## src/rtl/spi_master_multi.sv

```systemverilog
// SPI master with runtime CPOL/CPHA and bit order, configurable word width and SCLK divider,
// and one-hot active-low slave selects. One word per valid/ready handshake.
module spi_master_multi #(
  parameter int WORD_LENGTH      = 8,
  parameter int CLK_PER_HALF_BIT = 2,
  parameter int NUM_SS           = 4,
  localparam int SSW             = (NUM_SS > 1) ? $clog2(NUM_SS) : 1
) (
  input  logic                   clk,
  input  logic                   rst_n,
  input  logic                   tx_valid,
  output logic                   tx_ready,
  input  logic [WORD_LENGTH-1:0] tx_data,
  input  logic [SSW-1:0]         ss_sel,
  input  logic                   cpol,
  input  logic                   cpha,
  input  logic                   lsb_first,
  output logic                   rx_valid,
  output logic [WORD_LENGTH-1:0] rx_data,
  output logic                   sel_err,
  output logic                   busy,
  output logic                   sclk,
  output logic                   mosi,
  input  logic                   miso,
  output logic [NUM_SS-1:0]      ss_n
);

  localparam int W  = WORD_LENGTH;
  localparam int H  = CLK_PER_HALF_BIT;
  localparam int HW = $clog2(H + 1);
  localparam int EW = $clog2(2 * W + 1);

  typedef enum logic [1:0] {IDLE, SETUP, XFER, HOLD} state_t;

  state_t         state, state_n;
  logic [HW-1:0]  hcnt;
  logic [EW-1:0]  ecnt;
  logic [W-1:0]   tx_sh, rx_sh;
  logic           cpol_q, cpha_q, lsb_q, sel_bad_q;
  logic           h_end, last_edge, lead, do_smp, do_shf;

  assign h_end     = (hcnt == HW'(H - 1));
  assign last_edge = (ecnt == EW'(2 * W - 1));
  assign lead      = ~ecnt[0];
  // Leading edges are the even-numbered SCLK toggles; CPHA swaps the sample/shift roles.
  assign do_smp    = cpha_q ? ~lead : lead;
  assign do_shf    = cpha_q ? (lead && (ecnt != '0)) : (~lead && !last_edge);

  assign tx_ready = (state == IDLE);
  assign busy     = ~tx_ready;

  always_ff @(posedge clk or negedge rst_n) begin
    if (!rst_n) state <= IDLE;
    else        state <= state_n;
  end

  always_comb begin
    state_n = state;
    case (state)
      IDLE:  if (tx_valid)             state_n = SETUP;
      SETUP: if (h_end)                state_n = XFER;
      XFER:  if (h_end && last_edge)   state_n = HOLD;
      HOLD:  if (h_end)                state_n = IDLE;
      default:                         state_n = IDLE;
    endcase
  end

  always_ff @(posedge clk or negedge rst_n) begin
    if (!rst_n)              hcnt <= '0;
    else if (state == IDLE)  hcnt <= '0;
    else                     hcnt <= h_end ? '0 : hcnt + HW'(1);
  end

  always_ff @(posedge clk or negedge rst_n) begin
    if (!rst_n) begin
      ecnt      <= '0;
      tx_sh     <= '0;
      rx_sh     <= '0;
      cpol_q    <= 1'b0;
      cpha_q    <= 1'b0;
      lsb_q     <= 1'b0;
      sel_bad_q <= 1'b0;
      sclk      <= 1'b0;
      mosi      <= 1'b0;
      ss_n      <= '1;
      rx_valid  <= 1'b0;
      rx_data   <= '0;
      sel_err   <= 1'b0;
    end else begin
      rx_valid <= 1'b0;
      sel_err  <= 1'b0;
      case (state)
        IDLE: if (tx_valid) begin
          tx_sh     <= tx_data;
          rx_sh     <= '0;
          ecnt      <= '0;
          cpol_q    <= cpol;
          cpha_q    <= cpha;
          lsb_q     <= lsb_first;
          sel_bad_q <= (32'(ss_sel) >= 32'(NUM_SS));
          sclk      <= cpol;
          mosi      <= lsb_first ? tx_data[0] : tx_data[W-1];
          // An out-of-range index matches no line, so every select stays high.
          for (int i = 0; i < NUM_SS; i++) ss_n[i] <= (32'(ss_sel) != 32'(i));
        end
        XFER: if (h_end) begin
          sclk <= ~sclk;
          ecnt <= ecnt + EW'(1);
          if (do_smp) begin
            if (lsb_q) rx_sh <= {miso, rx_sh[W-1:1]};
            else       rx_sh <= {rx_sh[W-2:0], miso};
          end
          if (do_shf) begin
            if (lsb_q) begin
              mosi  <= tx_sh[1];
              tx_sh <= tx_sh >> 1;
            end else begin
              mosi  <= tx_sh[W-2];
              tx_sh <= tx_sh << 1;
            end
          end
        end
        HOLD: if (h_end) begin
          ss_n     <= '1;
          sclk     <= cpol_q;
          rx_valid <= 1'b1;
          rx_data  <= rx_sh;
          sel_err  <= sel_bad_q;
        end
        default: ;
      endcase
    end
  end

endmodule
```

## config.mk

```make
export PLATFORM = asap7
export DESIGN_NAME = spi_master_multi
export DESIGN_NICKNAME = d
export VERILOG_FILES = /design/src/rtl/spi_master_multi.sv
export SDC_FILE = /design/constraint.sdc
export NUM_CORES = 1
export LEC_CHECK = 0
export BUFFER_PORTS_ARGS = -buffer_cell BUFx2_ASAP7_75t_R
export CORE_ASPECT_RATIO = 0.8
export CORE_MARGIN = 2
export CORE_UTILIZATION = 55
export CORNER = TC
export CTS_CLUSTER_DIAMETER = 5
export CTS_CLUSTER_SIZE = 10
export DETAILED_ROUTE_END_ITERATION = 10
export GPL_ROUTABILITY_DRIVEN = 0
export PLACE_DENSITY_LB_ADDON = 0.15
export SYNTH_ARGS = -nofsm -noshare
export SYNTH_HDL_FRONTEND = slang
export SYNTH_SLANG_ARGS = --single-unit
```

## constraint.sdc

```tcl
# times in ps, capacitances in fF
create_clock -name clk -period 710 [get_ports clk]
set_input_delay 71 -clock clk [delete_from_list [all_inputs] [get_ports clk]]
set_output_delay 71 -clock clk [all_outputs]
set_load 2 [all_outputs]
```

## asap7_excerpts/config.mk

```make
# Some lines of asap7/config.mk
# A value set with ?= is a default, which the design's own settings replace.
export DONT_USE_CELLS          = *x1p*_ASAP7* *xp*_ASAP7*
export DONT_USE_CELLS          += SDF* ICG*
export IO_PLACER_H             ?= M4
export IO_PLACER_V             ?= M5
export PLACE_DENSITY ?= 0.60
export MIN_ROUTING_LAYER       ?= M2
export MIN_CLK_ROUTING_LAYER   ?= M4
export MAX_ROUTING_LAYER       ?= M7
```

## asap7_excerpts/tech.lef

```lef
# Some lines of asap7/lef/asap7_tech_1x_201209.lef
LAYER M2
  TYPE ROUTING ;
  DIRECTION HORIZONTAL ;
  WIDTH 0.018 ;
  PITCH 0.045 0.036 ;
END M2
LAYER M3
  TYPE ROUTING ;
  DIRECTION VERTICAL ;
  PITCH 0.036 ;
  WIDTH 0.018 ;
END M3
LAYER M4
  TYPE ROUTING ;
  DIRECTION HORIZONTAL ;
  PITCH 0.048 ;
  WIDTH 0.024 ;
END M4
LAYER M5
  TYPE ROUTING ;
  DIRECTION VERTICAL ;
  PITCH 0.048 ;
  WIDTH 0.024 ;
END M5
LAYER M6
  TYPE ROUTING ;
  DIRECTION HORIZONTAL ;
  PITCH 0.064 ;
  WIDTH 0.032 ;
END M6
LAYER M7
  TYPE ROUTING ;
  DIRECTION VERTICAL ;
  PITCH 0.064 ;
  WIDTH 0.032 ;
  TYPE ROUTING ;
  DIRECTION VERTICAL ;
END M7
# Some lines of asap7/lef/asap7sc7p5t_28_R_1x_220121a.lef
SITE asap7sc7p5t
  CLASS CORE ;
  SIZE 0.054 BY 0.270 ;
END asap7sc7p5t
```

## asap7_excerpts/setRC.tcl

```tcl
# Some lines of asap7/setRC.tcl
# kohm/um and fF/um, for estimates until the routed wires are extracted.
set_layer_rc -layer M2 -resistance 4.62311E-02 -capacitance 1.84542E-01
set_layer_rc -layer M3 -resistance 3.63251E-02 -capacitance 1.53955E-01
set_layer_rc -layer M4 -resistance 2.03083E-02 -capacitance 1.89434E-01
set_layer_rc -layer M5 -resistance 1.93005E-02 -capacitance 1.71593E-01
set_layer_rc -layer M6 -resistance 1.18619E-02 -capacitance 1.76146E-01
set_layer_rc -layer M7 -resistance 1.25311E-02 -capacitance 1.47030E-01
set_wire_rc -signal -resistance 3.23151E-02 -capacitance 1.73323E-01
set_wire_rc -clock -resistance 5.13971E-02 -capacitance 1.44549E-01
```

## asap7_excerpts/cells.lib

```liberty
/* Parts of the Liberty data used for synthesis and timing (excerpt, values as in the source). It
   holds, for a selection of cell families, the type with the most total area after synthesis of run
   1. It also covers part of the worst setup path after layout of run 1. Delay tables are given for
   some arcs of that path, cut to the rows and columns near its slews and loads. Where several
   tables fit an arc's edges, the slowest sets its delay; tables that set no delay on this path are
   left out. The other tables are samples, cut to their first index points. Units and nominal
   conditions, the same in each file, are given once. Other cells, attributes and tables are
   omitted. */
/* asap7/lib/NLDM/asap7sc7p5t_AO_RVT_TT_nldm_211120.lib.gz */
library (asap7sc7p5t_AO_RVT_TT_nldm_211120) {
  delay_model : table_lookup;
  capacitive_load_unit (1,ff);
  leakage_power_unit : "1pW";
  time_unit : "1ps";
  voltage_unit : "1V";
  input_threshold_pct_fall : 50;
  input_threshold_pct_rise : 50;
  nom_temperature : 25;
  nom_voltage : 0.7;
  output_threshold_pct_fall : 50;
  output_threshold_pct_rise : 50;
  slew_lower_threshold_pct_fall : 10;
  slew_lower_threshold_pct_rise : 10;
  slew_upper_threshold_pct_fall : 90;
  slew_upper_threshold_pct_rise : 90;
  operating_conditions (PVT_0P7V_25C) {
    process : 1;
    temperature : 25;
    voltage : 0.7;
  }
  lu_table_template (delay_template_7x7_x1) {
    variable_1 : input_net_transition;
    variable_2 : total_output_net_capacitance;
  }
  cell (AO21x1_ASAP7_75t_R) {
    area : 0.08748;
    leakage_power () {
      value : 121.333;
    }
    pin (Y) {
      direction : output;
      function : "(A1 * A2) + (B)";
      max_capacitance : 46.08;
    }
    pin (A1) {
      direction : input;
      capacitance : 0.556025;
    }
    pin (A2) {
      direction : input;
      capacitance : 0.57002;
    }
    pin (B) {
      direction : input;
      capacitance : 0.570737;
    }
  }
  cell (AOI21x1_ASAP7_75t_R) {
    area : 0.11664;
    pin (Y) {
      direction : output;
      function : "(!A1 * !B) + (!A2 * !B)";
      max_capacitance : 23.04;
      timing () {
        related_pin : "A1";
        timing_sense : negative_unate;
        timing_type : combinational;
        cell_fall (delay_template_7x7_x1) {
          index_1 ("80, 160");
          index_2 ("5.76, 11.52");
          values ( \
            "45.0458, 64.0724", \
            "59.5936, 84.6131" \
          );
        }
      }
    }
    pin (A1) {
      direction : input;
      capacitance : 1.11252;
    }
    pin (A2) {
      direction : input;
      capacitance : 0.963289;
    }
    pin (B) {
      direction : input;
      capacitance : 1.13437;
    }
  }
}
/* asap7/lib/NLDM/asap7sc7p5t_INVBUF_RVT_TT_nldm_220122.lib.gz */
library (asap7sc7p5t_INVBUF_RVT_TT_nldm_211120) {
  lu_table_template (delay_template_7x7_x1) {
    variable_1 : input_net_transition;
    variable_2 : total_output_net_capacitance;
  }
  cell (INVx1_ASAP7_75t_R) {
    area : 0.04374;
    pin (Y) {
      direction : output;
      function : "!A";
      max_capacitance : 46.08;
      timing () {
        related_pin : "A";
        timing_sense : negative_unate;
        timing_type : combinational;
        cell_rise (delay_template_7x7_x1) {
          index_1 ("40, 80, 160");
          index_2 ("0.72, 1.44, 2.88");
          values ( \
            "15.6899, 20.6986, 28.2361", \
            "21.0838, 28.1233, 38.7407", \
            "28.5652, 38.3047, 53.061" \
          );
        }
      }
    }
    pin (A) {
      direction : input;
      capacitance : 0.619928;
    }
  }
}
/* asap7/lib/NLDM/asap7sc7p5t_OA_RVT_TT_nldm_211120.lib.gz */
library (asap7sc7p5t_OA_RVT_TT_nldm_211120) {
  lu_table_template (delay_template_7x7_x1) {
    variable_1 : input_net_transition;
    variable_2 : total_output_net_capacitance;
  }
  power_lut_template (power_template_7x7_x1) {
    variable_1 : input_transition_time;
    variable_2 : total_output_net_capacitance;
  }
  cell (OAI22x1_ASAP7_75t_R) {
    area : 0.1458;
    leakage_power () {
      value : 175.944;
    }
    pin (Y) {
      direction : output;
      function : "(!A1 * !A2) + (!B1 * !B2)";
      max_capacitance : 46.08;
      timing () {
        related_pin : "A2";
        timing_sense : negative_unate;
        timing_type : combinational;
        when : "(!A1 * B1 * !B2)";
        cell_rise (delay_template_7x7_x1) {
          index_1 ("80, 160");
          index_2 ("0.72, 1.44");
          values ( \
            "24.7827, 30.311", \
            "32.9309, 40.2357" \
          );
        }
      }
      internal_power () {
        related_pin : "B2";
        when : "(!A1 * A2 * !B1)";
        rise_power (power_template_7x7_x1) {
          index_1 ("5, 10");
          index_2 ("0.72, 1.44");
          values ( \
            "0.38288, 0.383716", \
            "0.376819, 0.376965" \
          );
        }
      }
    }
    pin (A1) {
      direction : input;
      capacitance : 1.07027;
    }
    pin (A2) {
      direction : input;
      capacitance : 1.2082;
    }
    pin (B1) {
      direction : input;
      capacitance : 0.978748;
    }
    pin (B2) {
      direction : input;
      capacitance : 1.12179;
    }
  }
}
/* asap7/lib/NLDM/asap7sc7p5t_SEQ_RVT_TT_nldm_220123.lib */
library (asap7sc7p5t_SEQ_RVT_TT_nldm_220123) {
  lu_table_template (delay_template_7x7) {
    variable_1 : input_net_transition;
    variable_2 : total_output_net_capacitance;
  }
  power_lut_template (passive_power_template_7x1) {
    variable_1 : input_transition_time;
  }
  cell (DFFASRHQNx1_ASAP7_75t_R) {
    area : 0.37908;
    leakage_power () {
      value : 288.555;
    }
    pin (QN) {
      direction : output;
      function : "IQN";
      max_capacitance : 46.08;
      timing () {
        related_pin : "CLK";
        timing_sense : non_unate;
        timing_type : rising_edge;
        cell_fall (delay_template_7x7) {
          index_1 ("40, 80");
          index_2 ("2.88, 5.76, 11.52, 23.04");
          values ( \
            "77.9739, 91.4094, 113.046, 151.79", \
            "86.1947, 99.6339, 121.274, 160.028" \
          );
        }
      }
    }
    pin (CLK) {
      direction : input;
      capacitance : 0.462899;
      internal_power () {
        when : "(!D * !RESETN * !SETN * !QN)";
        rise_power (passive_power_template_7x1) {
          index_1 ("5, 10");
          values ( \
            "0.267014, 0.264108" \
          );
        }
      }
    }
    pin (D) {
      direction : input;
      capacitance : 0.561679;
    }
    pin (RESETN) {
      direction : input;
      capacitance : 0.73979;
    }
    pin (SETN) {
      direction : input;
      capacitance : 1.07945;
    }
    ff (IQN,IQNN) {
      clear : "!SETN";
      clocked_on : "CLK";
      next_state : "!D";
      preset : "!RESETN";
    }
  }
}
/* asap7/lib/NLDM/asap7sc7p5t_SIMPLE_RVT_TT_nldm_211120.lib.gz */
library (asap7sc7p5t_SIMPLE_RVT_TT_nldm_211120) {
  lu_table_template (delay_template_7x7_x1) {
    variable_1 : input_net_transition;
    variable_2 : total_output_net_capacitance;
  }
  cell (AND2x2_ASAP7_75t_R) {
    area : 0.08748;
    leakage_power () {
      value : 149.786;
    }
    pin (Y) {
      direction : output;
      function : "(A * B)";
      max_capacitance : 92.16;
      timing () {
        related_pin : "A";
        timing_sense : positive_unate;
        timing_type : combinational;
        cell_rise (delay_template_7x7_x1) {
          index_1 ("20, 40");
          index_2 ("23.04, 46.08");
          values ( \
            "67.7661, 113.436", \
            "71.7961, 117.465" \
          );
        }
      }
    }
    pin (A) {
      direction : input;
      capacitance : 0.483326;
    }
    pin (B) {
      direction : input;
      capacitance : 0.526322;
    }
  }
  cell (NAND2x1_ASAP7_75t_R) {
    area : 0.08748;
    leakage_power () {
      value : 91.2355;
    }
    pin (Y) {
      direction : output;
      function : "(!A) + (!B)";
      max_capacitance : 46.08;
    }
    pin (A) {
      direction : input;
      capacitance : 0.990183;
    }
    pin (B) {
      direction : input;
      capacitance : 0.990331;
    }
  }
}
```

**Word-level counts from Yosys, hierarchy flattened**

Index checks and enable logic that the tools add are counted.

- Bits in writable memories: 0
- Memories kept: 0
- Output and inout bits: 18
- Bits in latches: 0
- Word-level logic and storage cells: 88
- Input bits: 17
- Register bits after elaboration: 43
- Bits in read-only memories: 0

- Add/subtract/negate cells: 2
- Divide/modulo/power cells: 0
- $lt $le $gt $ge: 0
- Eq/ne operators: 15
- Multipliers: 0
- Mux-type cells: 37
- Reduce and logical (&&, ||, !) cells: 18
- Shift operators: 0
- Bitwise operators: 3

Operators with widths:

| operator | count |
|---|---|
| 8-bit 2-to-1 mux | 8 |
| 8-bit case mux with 2 select lines | 2 |
| 2-bit inequality test (second input constant) | 9 |
| 4-bit AND reduction | 4 |
| 1-bit 2-to-1 mux | 12 |
| 2-bit 2-to-1 mux | 6 |
| 5-bit 2-to-1 mux | 2 |
| 5-bit case mux with 2 select lines | 1 |
| 4-bit 2-to-1 mux | 2 |
| 2-bit case mux with 4 select lines | 1 |
| 4-bit case mux with 2 select lines | 1 |
| 3-bit AND reduction | 2 |
| 2-bit nonzero test | 3 |
| 5-bit by 1-bit adder with 5-bit output (second input constant) | 1 |
| 5-bit by 4-bit equality test with 1-bit output (second input constant) | 1 |
| 5-bit nonzero test | 1 |
| 2-bit by 1-bit equality test with 1-bit output (second input constant) | 2 |
| 2-bit equality test (second input constant) | 2 |
| 2-bit AND reduction | 2 |
| 1-bit logical AND | 3 |
| 1-bit NOT | 3 |
| 1-bit case mux with 3 select lines | 1 |
| 3-bit nonzero test | 1 |
| 2-bit by 1-bit adder with 2-bit output (second input constant) | 1 |
| 4 further kinds | 4 |

**Depth between registers and ports, before layout**

Gate-level depths: netlist of run 1.

- Depth in word-level cells: 7
- Depth in mapped cells: 8
- Mapped depth without buffers: 6

**Least setup slack after synthesis of run 1**

Ideal clock, no wire load.

- Kind: flip-flop to flip-flop
- Start: register state[1]
- End: register tx_sh[0]
- Stages on the path, launching flop included: 8
- Data required time: 681.4 ps
- Setup time: 28.6 ps
- Path slack: 442.6 ps
- Buffers on the path: 3
- Arrival time: 238.8 ps
- Clock period less this slack: 267.4 ps
- Path through: DFFASRHQNx1 BUFx3 OR4x1 BUFx6f AND2x4 AO21x1 BUFx6f AOI22x1

- Word-level cells in the longest chain between the ends: 3
- Elaborated cells between the ends (all ways): 8
- Those cells by class: eq/ne (4); mux (1); reduce/logical (3)

RTL lines:

| item | line | text |
|---|---|---|
| from (decl) | 35 | `state_t state, state_n;` |
| from (signal assigned) | 54 | `else state <= state_n;` |
| 2-bit equality test or 2-bit zero test (tied branches) | 92 | `case (state)` |
| 2-bit inequality test (no source line) or 2-bit nonzero test (tied branches) | n/a |  |
| 4-bit AND reduction (no source line) | n/a |  |
| to (signal assigned) | 94 | `tx_sh <= tx_data;` |
| to (signal assigned) | 116 | `tx_sh <= tx_sh >> 1;` |
| to (signal assigned) | 119 | `tx_sh <= tx_sh << 1;` |
| to (decl) | 38 | `logic [W-1:0] tx_sh, rx_sh;` |

Several ways; a longest one is shown, not always the timed one.
A chain may end at the register's enable or synchronous reset.

**Final worst setup path of run 1**

- Start: register state[1]
- End: register rx_sh[5]

- Word-level cells in the longest chain between the ends: 3
- Elaborated cells between the ends (all ways): 8
- Those cells by class: eq/ne (4); mux (1); reduce/logical (3)

RTL lines:

| item | line | text |
|---|---|---|
| 2-bit equality test or 2-bit zero test (tied branches) | 92 |  |
| 2-bit inequality test (no source line) or 2-bit nonzero test (tied branches) | n/a |  |
| 4-bit AND reduction (no source line) | n/a |  |
| to (signal assigned) | 110 | `if (lsb_q) rx_sh <= {miso, rx_sh[W-1:1]};` |
| to (signal assigned) | 111 | `else rx_sh <= {rx_sh[W-2:0], miso};` |
| to (decl) | 38 |  |

Several ways; a longest one is shown, not always the timed one.

**The excerpt's cells in the synthesized netlist of run 1**

Cells by type:

| cell type | count | area of all instances (µm²) |
|---|---|---|
| DFFASRHQNx1 | 43 | 16.300 |
| OAI22x1 | 17 | 2.479 |
| AND2x2 | 21 | 1.837 |
| NAND2x1 | 21 | 1.837 |
| AO21x1 | 20 | 1.750 |
| INVx1 | 25 | 1.094 |
| AOI21x1 | 5 | 0.583 |
| other types (27) | 75 | 8.252 |
| all cells | 227 | 34.132 |

**Cell delays on the worst setup path of the routed design of run 1**

Extracted parasitics: loads include the wires, and delays are computed at the effective capacitance, not at the whole load.

- Kind: flip-flop to flip-flop
- Clock arrival at the launching flip-flop: 55.9 ps

Arc by arc:

| cell type | timing arc | transitions | input wire delay (ps) | input transition (ps) | fanout | load (fF) | cell delay (ps) |
|---|---|---|---|---|---|---|---|
| DFFASRHQNx1 | CLK -> QN | rise -> fall | 0.0 | 41.9 | 11 | 9.29 | 104.5 |
| INVx1 | A -> Y | fall -> rise | 1.0 | 83.5 | 2 | 1.52 | 29.1 |
| AND2x2 | A -> Y | rise -> rise | 0.1 | 33.8 | 21 | 25.20 | 71.2 |
| AOI21x1 | A1 -> Y | rise -> fall | 3.0 | 124.7 | 8 | 10.77 | 72.2 |
| OAI22x1 | A2 -> Y | fall -> rise | 0.8 | 96.8 | 1 | 0.86 | 27.6 |

- Arrival time: 365.3 ps
- Data required time: 747.8 ps
- Path slack: 382.4 ps

==> flow_metrics.env, run 1 <==
export IMPL_status="complete, no violations"
export IMPL_layout_nets=313
export IMPL_yosys_warnings=1
export IMPL_die_area_um2=141
export IMPL_pre_cts_slack_ps=389
export IMPL_critPathArrivalTime_ps=365
export IMPL_drv_cap=0
export IMPL_cts_htree_levels=2
export IMPL_dr_pass1_iters=4
export IMPL_fin_ws_ps=382
export IMPL_port_buffers=33
export IMPL_ys_ff_latch=43
export IMPL_rsz0062_at_grt="no"
export IMPL_wire_per_inst_um=1.67
export IMPL_power_density_nw_per_um2=9720
export IMPL_synth_distinct_cells=34
export IMPL_cts_root_buf="BUFx2"
export IMPL_area_growth_pct=15.1
export IMPL_routed_via_density=6.35
export IMPL_first_iter_violations=42
export IMPL_clock_sinks=43
export IMPL_placementRows=25
export IMPL_synth_area_leaders="DFFASRHQNx1 48%, OAI22x1 7.3%, AND2x2 5.4%, NAND2x1 5.4%, AO21x1 5.1%"
export IMPL_path_clk_slew_ps=42
export IMPL_start_util_pct=57.8
export IMPL_die_x_um=12.8
export IMPL_cts_resized_gates=0
export IMPL_hp_class="in -> reg"
export IMPL_wirelength_um=578
export IMPL_p_leak_nw=24.2
export IMPL_grt_max_degree=44
export IMPL_critPathLaunchType="register"
export IMPL_grt_pass1_vias=2025
export IMPL_ys_seq_area_share_pct=47.8
export IMPL_avgSynthCellArea_um2=0.150
export IMPL_routed_via_count=2202
export IMPL_clock_skew_final_ps=6.27
export IMPL_setup_tns_ps=0
export IMPL_max_slew_worst_pin_slew_ps=198
export IMPL_synth_top_area_share_pct=47.8
export IMPL_max_freq_mhz=3050
export IMPL_clk_path_buf_depth=2
export IMPL_core_area_um2=59.0
export IMPL_cts_setup_buffers=0
export IMPL_dp_hpwl_um=425
export IMPL_synthFlopType="DFFASRHQNx1"
export IMPL_setup_viol=0
export IMPL_end_kind="register"
export IMPL_final_min_clock_period_ps=328
export IMPL_cts_tree="built"
export IMPL_syn_cell_area_um2=34.1
export IMPL_dieHeight_um=11.0
export IMPL_drive_gt1_share_pct=29.3
export IMPL_finalCritPeriodShare_pct=46.1
export IMPL_yosysMostFrequentCell="DFFASRHQNx1"
export IMPL_hold_viol=0
export IMPL_clock_latency_ps=58
export IMPL_path_max_fanout=21
export IMPL_async_flop_share_pct=100
export IMPL_ctsHoldBuffers=0
export IMPL_crit_required_ps=748
export IMPL_antenna_cells=0
export IMPL_numCtsBuffers=5
export IMPL_hold_path_depth=2
export IMPL_io_pins=35
export IMPL_overflow=0
export IMPL_ir_worst_vdd_mv=2.44
export IMPL_slew_headroom_pct=38.3
export IMPL_reg2reg_depth=4
export IMPL_drc=0
export IMPL_fin_cells=347
export IMPL_criticalPathCategory="reg -> reg"
export IMPL_yosys_area_top_type="DFFASRHQNx1"
export IMPL_slew_violations=0
export IMPL_ys_top_cells_by_count="43 x DFFASRHQNx1, 25 x INVx1, 21 x AND2x2, 21 x NAND2x1, 20 x AO21x1"
export IMPL_synth_cells=227
export IMPL_dp_cells=339
export IMPL_antenna_left=0
export IMPL_grt_pass1_wl_um=954
export IMPL_grt_use_total_pct=5.07
## where the power goes
group | internal, mW | switching [mW]
sequential | 0.111 | 0.0350
clock | 0.00963 | 0.0259
combinational | 0.0927 | 0.108
total | 0.213 | 0.169
## cell usage in the layout (no fill, tap or decap), types with 3 or more instances in the layout
cell | netlist | routed
OAI21x1 | 4 | 4
OA21x2 | 12 | 12
AND3x1 | 5 | 5
AOI22x1 | 9 | 9
BUFx2 | 7 | 38
NAND2x2 | 3 | 3
AND5x1 | 4 | 4
NAND2x1 | 21 | 21
AOI21x1 | 5 | 5
DFFASRHQNx1 | 43 | 43
NOR2x1 | 4 | 4
INVx1 | 25 | 25
AND2x2 | 21 | 21
OAI22x1 | 17 | 17
INVx4 | 1 | 3
TIEHIx1 | 1 | 43
AO21x1 | 20 | 20
## flip-flops by register name, indices dropped and copies added (netlist names), 2 cells and up
register  count
state         2
ecnt          5
rx_data       8
hcnt          2
tx_sh         8
rx_sh         8
ss_n          4
## cells by family (layout without fill, tap and decap cells)
logic type      Yosys count  after routing  share of synthesized area (%)
flops                    43             43                           47.8
buf+inv                  41             69                           7.39
simple gates             65             65                           17.8
xor+xnor                  3              3                           1.41
compound gates           73             73                           25.4
other cells               2             44                          0.256
## metrics by stage
stage	hold WS, ps	total power [mW]	utilization [%]	area (um2)
final	27.1	0.382	66.5	39.3
after floorplan	44.3	0.329	-	36.0
after global placement	56.4	0.348	65.4	38.6
after global routing	22.2	0.399	66.5	39.3
after detailed placement	56.9	0.350	65.4	38.6
after CTS	25.1	0.385	66.5	39.3
## worst max-delay path, stage by stage, from the launching register on
cell and delay, ps:
DFFASRHQNx1 104, INVx1 29, AND2x2 71, AOI21x1 72
OAI22x1 28
## routing by layer
metal	share of wire [%]	vias up	GRT usage, %	routed length, um
M6	0	0	0	0
M1	-	861	-	-
M3	46	112	9.50	265
M2	39	1203	11.3	225
M5	3.8	0	1.76	22
M4	11	26	2.32	64
M7	0	-	0	0
## path summary, 6_finish.rpt
kind / startpoint / endpoint / slack [ps]
min in group asynchronous: rst_n / hcnt[0] / 45
worst min register to register: tx_sh[7] / tx_sh[7] / 55
worst max-delay path: state[1] / rx_sh[5] / 382
worst max register to register: state[1] / rx_sh[5] / 382
worst min-delay path: cpha / cpha_q / 27
max in group asynchronous: rst_n / ss_n[0] / 586
## area by class of cell
type,count,area [um2]
Clock inverter,3,0.292
Fill cell,336,19.8
Clock buffer,5,0.365
Timing Repair Buffer,33,2.41
Multi-Input combinational cell,141,15.2
Sequential cell,43,16.3
Tie cell,44,1.92
Inverter,28,1.31
Tap cell,50,1.46
(Power assumes the default switching activity.)
==> run 2, diff against run 1 <==
- clock period: 710 -> 310 ps (I/O delays scaled with it)
==> flow_metrics.env, run 2 (synthesized netlist as in run 1, its figures left out) <==
export IMPL_status="complete, no violations"
export IMPL_placementRows=25
export IMPL_overflow=0
export IMPL_dp_cells=346
export IMPL_io_pins=35
export IMPL_p_switching_mw=0.386
export IMPL_core_area_um2=59.0
export IMPL_final_cell_mix="50 x BUFx2, 43 x DFFASRHQNx1, 43 x TIEHIx1"
export IMPL_slew_headroom_pct=53.0
export IMPL_clock_latency_ps=54
export IMPL_rsz0062_at_grt="no"
export IMPL_p_seq_share_pct=35.3
export IMPL_min_delay_start="cpha"
export IMPL_top_regs="rx_data x8, rx_sh x8, tx_sh x8"
export IMPL_layout_nets=331
export IMPL_routed_via_density=6.33
export IMPL_slew_violations=0
export IMPL_finalCritPeriodShare_pct=95.2
export IMPL_setup_tns_ps=0
export IMPL_utilization_pct=69.2
export IMPL_pwr_share_clk_pct=10.1
export IMPL_ctsHoldBuffers=11
export IMPL_setup_viol=0
export IMPL_path_max_fanout=9
export IMPL_hold_path_depth=3
export IMPL_wire_per_inst_um=1.65
export IMPL_drive_gt1_share_pct=33.3
export IMPL_r2r_start="state[0]"
export IMPL_clock_sinks=43
export IMPL_hold_viol=0
export IMPL_wirelength_um=603
export IMPL_end_kind="register"
export IMPL_seq_area_um2=16.3
export IMPL_antenna_left=0
export IMPL_hold_slack_ps=6.95
export IMPL_ir_worst_vdd_mv=6.52
export IMPL_cts_root_buf="BUFx2"
export IMPL_die_area_um2=141
export IMPL_dieHeight_um=11.0
export IMPL_area_growth_pct=19.8
export IMPL_clk_path_buf_depth=2
export IMPL_hp_class="in -> reg"
export IMPL_reg2reg_slack_ps=15
export IMPL_cts_setup_buffers=0
export IMPL_drc=0
export IMPL_grt_max_degree=33
export IMPL_critPathLaunchType="register"
export IMPL_cts_tree="built"
export IMPL_grt_pass1_vias=2040
export IMPL_start_util_pct=57.8
export IMPL_cts_htree_levels=2
export IMPL_crit_required_ps=344
export IMPL_clock_skew_final_ps=5.90
export IMPL_port_buffers=33
export IMPL_die_x_um=12.8
export IMPL_switching_share_pct=42.4
export IMPL_multi_input_comb_area_um2=15.2
export IMPL_grt_use_total_pct=5.26
export IMPL_nFillCells=336
export IMPL_cp_startpoint="state[0]"
export IMPL_grt_pass1_wl_um=998
export IMPL_routed_via_count=2312
export IMPL_p_int_mw=0.525
export IMPL_numCtsBuffers=5
export IMPL_antenna_cells=0
export IMPL_first_iter_violations=67
export IMPL_mostFrequentLayoutCell="BUFx2"
export IMPL_final_min_clock_period_ps=295
export IMPL_critPathArrivalTime_ps=329
export IMPL_fin_cells=365
export IMPL_max_slew_worst_pin_slew_ps=150
export IMPL_dp_hpwl_um=445
export IMPL_power_total_mw=0.911
export IMPL_drv_cap=0
export IMPL_power_density_nw_per_um2=22300
export IMPL_cts_resized_gates=0
export IMPL_reg2reg_depth=5
export IMPL_dr_pass1_iters=2
export IMPL_max_freq_mhz=3390
export IMPL_criticalPathCategory="reg -> reg"
export IMPL_p_leak_nw=26.1
export IMPL_reg2reg_to="tx_sh[1]"
export IMPL_hold_end="cpha_q"
export IMPL_path_clk_slew_ps=38
export IMPL_combPwrFrac_pct=54.6
run 2: changes by cell type in the layout (fill, tap and decap cells not counted), sizes merged:
cell and change:
BUF +21, INV -3
run 2: how the worst max path moves through the flow:
stage / endpoint / cells after the start / slack (ps)
2_1_floorplan: tx_sh[0] / 7 / 43
5_1_grt: tx_sh[2] / 5 / 9
3_5_place_dp: tx_sh[1] / 5 / 26
3_3_place_gp: tx_sh[1] / 5 / 32
6_report: tx_sh[1] / 5 / 15
4_1_cts: tx_sh[1] / 5 / 18
run 2: critical path: stages (launching register included):
cell         delay [ps]
DFFASRHQNx1          89
INVx4                15
OR4x1                49
AND2x4               27
AO21x1               60
AOI22x1              30
run 2: per-stage QoR:
step | setup slack (ps) | cell area (um2)
floorplan | 42.6 | 36.0
global placement | 32.5 | 39.3
detailed placement | 26.2 | 39.3
CTS | 18.5 | 40.9
global route | 8.79 | 40.9
finish | 14.7 | 40.9
run 2: layer usage:
metal  share of wire, %  vias up  wire [um]  GRT usage (%)
M1                    -      897          -              -
M3                   46      134        276           9.37
M5                  3.3        0         20           1.38
M7                    0        -          0              0
M2                   40     1256        244           12.9
M6                    0        0          0              0
M4                   10       25         62           2.15
run 2: final cells by class:
type                            instances  share of cell area [%]
Clock buffer                            8                    1.93
Timing Repair Buffer                   51                    9.49
Tap cell                               50                    3.57
Multi-Input combinational cell        141                    37.2
Tie cell                               44                    4.71
Sequential cell                        43                    39.9
Inverter                               28                    3.21
run 2: power by group through the flow:
stage / logic [mW] / clock network (mW) / registers (mW)
CTS: 0.501 / 0.0931 / 0.321
floorplan: 0.437 / 0 / 0.316
global route: 0.523 / 0.0985 / 0.326
detailed placement: 0.496 / 0 / 0.327
global placement: 0.493 / 0 / 0.326
finish: 0.497 / 0.0921 / 0.321
==> run 3, diff against run 2 <==
- MAX_ROUTING_LAYER: default -> M5
==> flow_metrics.env, run 3 (synthesized netlist as in run 1, its figures left out) <==
export IMPL_status="complete, no violations"
export IMPL_first_iter_violations=123
export IMPL_max_slew_worst_pin_slew_ps=145
export IMPL_reg2reg_depth=5
export IMPL_hold_viol=0
export IMPL_die_x_um=12.8
export IMPL_routed_via_count=2307
export IMPL_grt_pass1_vias=2143
export IMPL_clock_latency_ps=54
export IMPL_drc=0
export IMPL_utilization_pct=69.1
export IMPL_crit_chain="INVx4 > OR4x1 > AND2x4 > AO21x1 > AOI22x1"
export IMPL_hold_end="rx_sh[0]"
export IMPL_path_buf_inv=1
export IMPL_dieHeight_um=11.0
export IMPL_port_buffers=33
export IMPL_slew_headroom_pct=54.7
export IMPL_critPathArrivalTime_ps=326
export IMPL_clk_path_buf_depth=2
export IMPL_crit_required_ps=343
export IMPL_cp_num_cells=5
export IMPL_placementRows=25
export IMPL_antenna_left=0
export IMPL_clock_skew_final_ps=4.83
export IMPL_setup_viol=0
export IMPL_layout_nets=331
export IMPL_power_total_mw=0.906
export IMPL_crit_slowest_cell="DFFASRHQNx1"
export IMPL_slew_violations=0
export IMPL_finalCritPeriodShare_pct=94.4
export IMPL_hp_class="in -> reg"
export IMPL_grt_max_degree=33
export IMPL_dr_pass1_iters=2
export IMPL_numCtsBuffers=5
export IMPL_dp_hpwl_um=451
export IMPL_setup_tns_ps=0
export IMPL_antenna_cells=0
export IMPL_cts_setup_buffers=0
export IMPL_cts_resized_gates=0
export IMPL_die_area_um2=141
export IMPL_critPathMaxStageDelay_ps=90
export IMPL_wirelength_um=606
export IMPL_clock_sinks=43
export IMPL_final_min_clock_period_ps=293
export IMPL_area_growth_pct=19.6
export IMPL_drive_gt1_share_pct=33.3
export IMPL_cts_htree_levels=2
export IMPL_start_util_pct=57.8
export IMPL_final_cell_mix="51 x BUFx2, 43 x DFFASRHQNx1, 43 x TIEHIx1"
export IMPL_grt_pass1_wl_um=1010
export IMPL_grt_use_total_pct=7.02
export IMPL_p_leak_nw=26.0
export IMPL_r2r_start="state[0]"
export IMPL_hold_path_depth=4
export IMPL_ctsHoldBuffers=11
export IMPL_crit_family="flip-flops"
export IMPL_end_kind="register"
export IMPL_wire_per_inst_um=1.66
export IMPL_drv_cap=0
export IMPL_top_regs="rx_data x8, rx_sh x8, tx_sh x8"
export IMPL_cts_tree="built"
export IMPL_overflow=0
export IMPL_ir_worst_vdd_mv=6.27
export IMPL_routed_via_density=6.32
export IMPL_rsz0062_at_grt="no"
export IMPL_io_pins=35
export IMPL_criticalPathCategory="reg -> reg"
export IMPL_core_area_um2=59.0
export IMPL_path_max_fanout=9
export IMPL_min_delay_start="miso"
export IMPL_reg2reg_slack_ps=17
export IMPL_reg2reg_to="mosi"
export IMPL_power_density_nw_per_um2=22200
export IMPL_path_clk_slew_ps=38
export IMPL_mostFrequentLayoutCell="BUFx2"
export IMPL_critPathLaunchType="register"
export IMPL_cts_root_buf="BUFx2"
export IMPL_max_freq_mhz=3420
## run 3: how the worst max path moves through the flow
stage / from / endpoint / slack, ps
3_5_place_dp: state[0] / tx_sh[5] / 28
5_1_grt: state[0] / mosi / 12
6_report: state[0] / mosi / 17
2_1_floorplan: state[1] / tx_sh[0] / 43
3_3_place_gp: state[0] / tx_sh[1] / 33
4_1_cts: state[0] / tx_sh[5] / 21
## run 3: tightest hold or removal path, stage by stage
cell and delay [ps]:
BUFx2 17, NAND2x1 9, OA21x2 18, OAI22x1 8
## run 3: per-layer routing
layer,GRT usage [%],up-vias,routed length (um),share of wire [%]
M1,-,897,-,-
M2,12.3,1255,236,39
M3,9.73,129,278,46
M4,2.46,26,65,11
M5,2.02,0,26,4.3
M6,-,0,0,0
M7,-,-,0,0
## run 3: power by group
part / switching, mW / internal, mW
Clock: 0.0510 / 0.0362
Sequential: 0.0667 / 0.254
Combinational: 0.269 / 0.229
Total: 0.386 / 0.520
## run 3: layout make-up
| cell class | instances | area, um2 |
|---|---|---|
| clock buffers | 8 | 0.714 |
| fillers | 314 | 18.2 |
| inverters | 28 | 1.31 |
| multi-input cells | 141 | 15.2 |
| flip-flops and latches | 43 | 16.3 |
| well taps | 50 | 1.46 |
| tie cells | 44 | 1.92 |
| repair buffers | 51 | 3.88 |
## run 3: per-stage QoR
stage          setup slack (ps)  hold slack, ps  area [um2]  cells
6_report                   17.2            7.62        40.8    365
5_1_grt                    11.9            3.72        40.8    365
4_1_cts                    20.8            6.35        40.8    365
3_5_place_dp               27.7            56.3        39.3    346
3_3_place_gp               32.5            56.1        39.3    346
2_1_floorplan              42.6            4.33        36.0    269
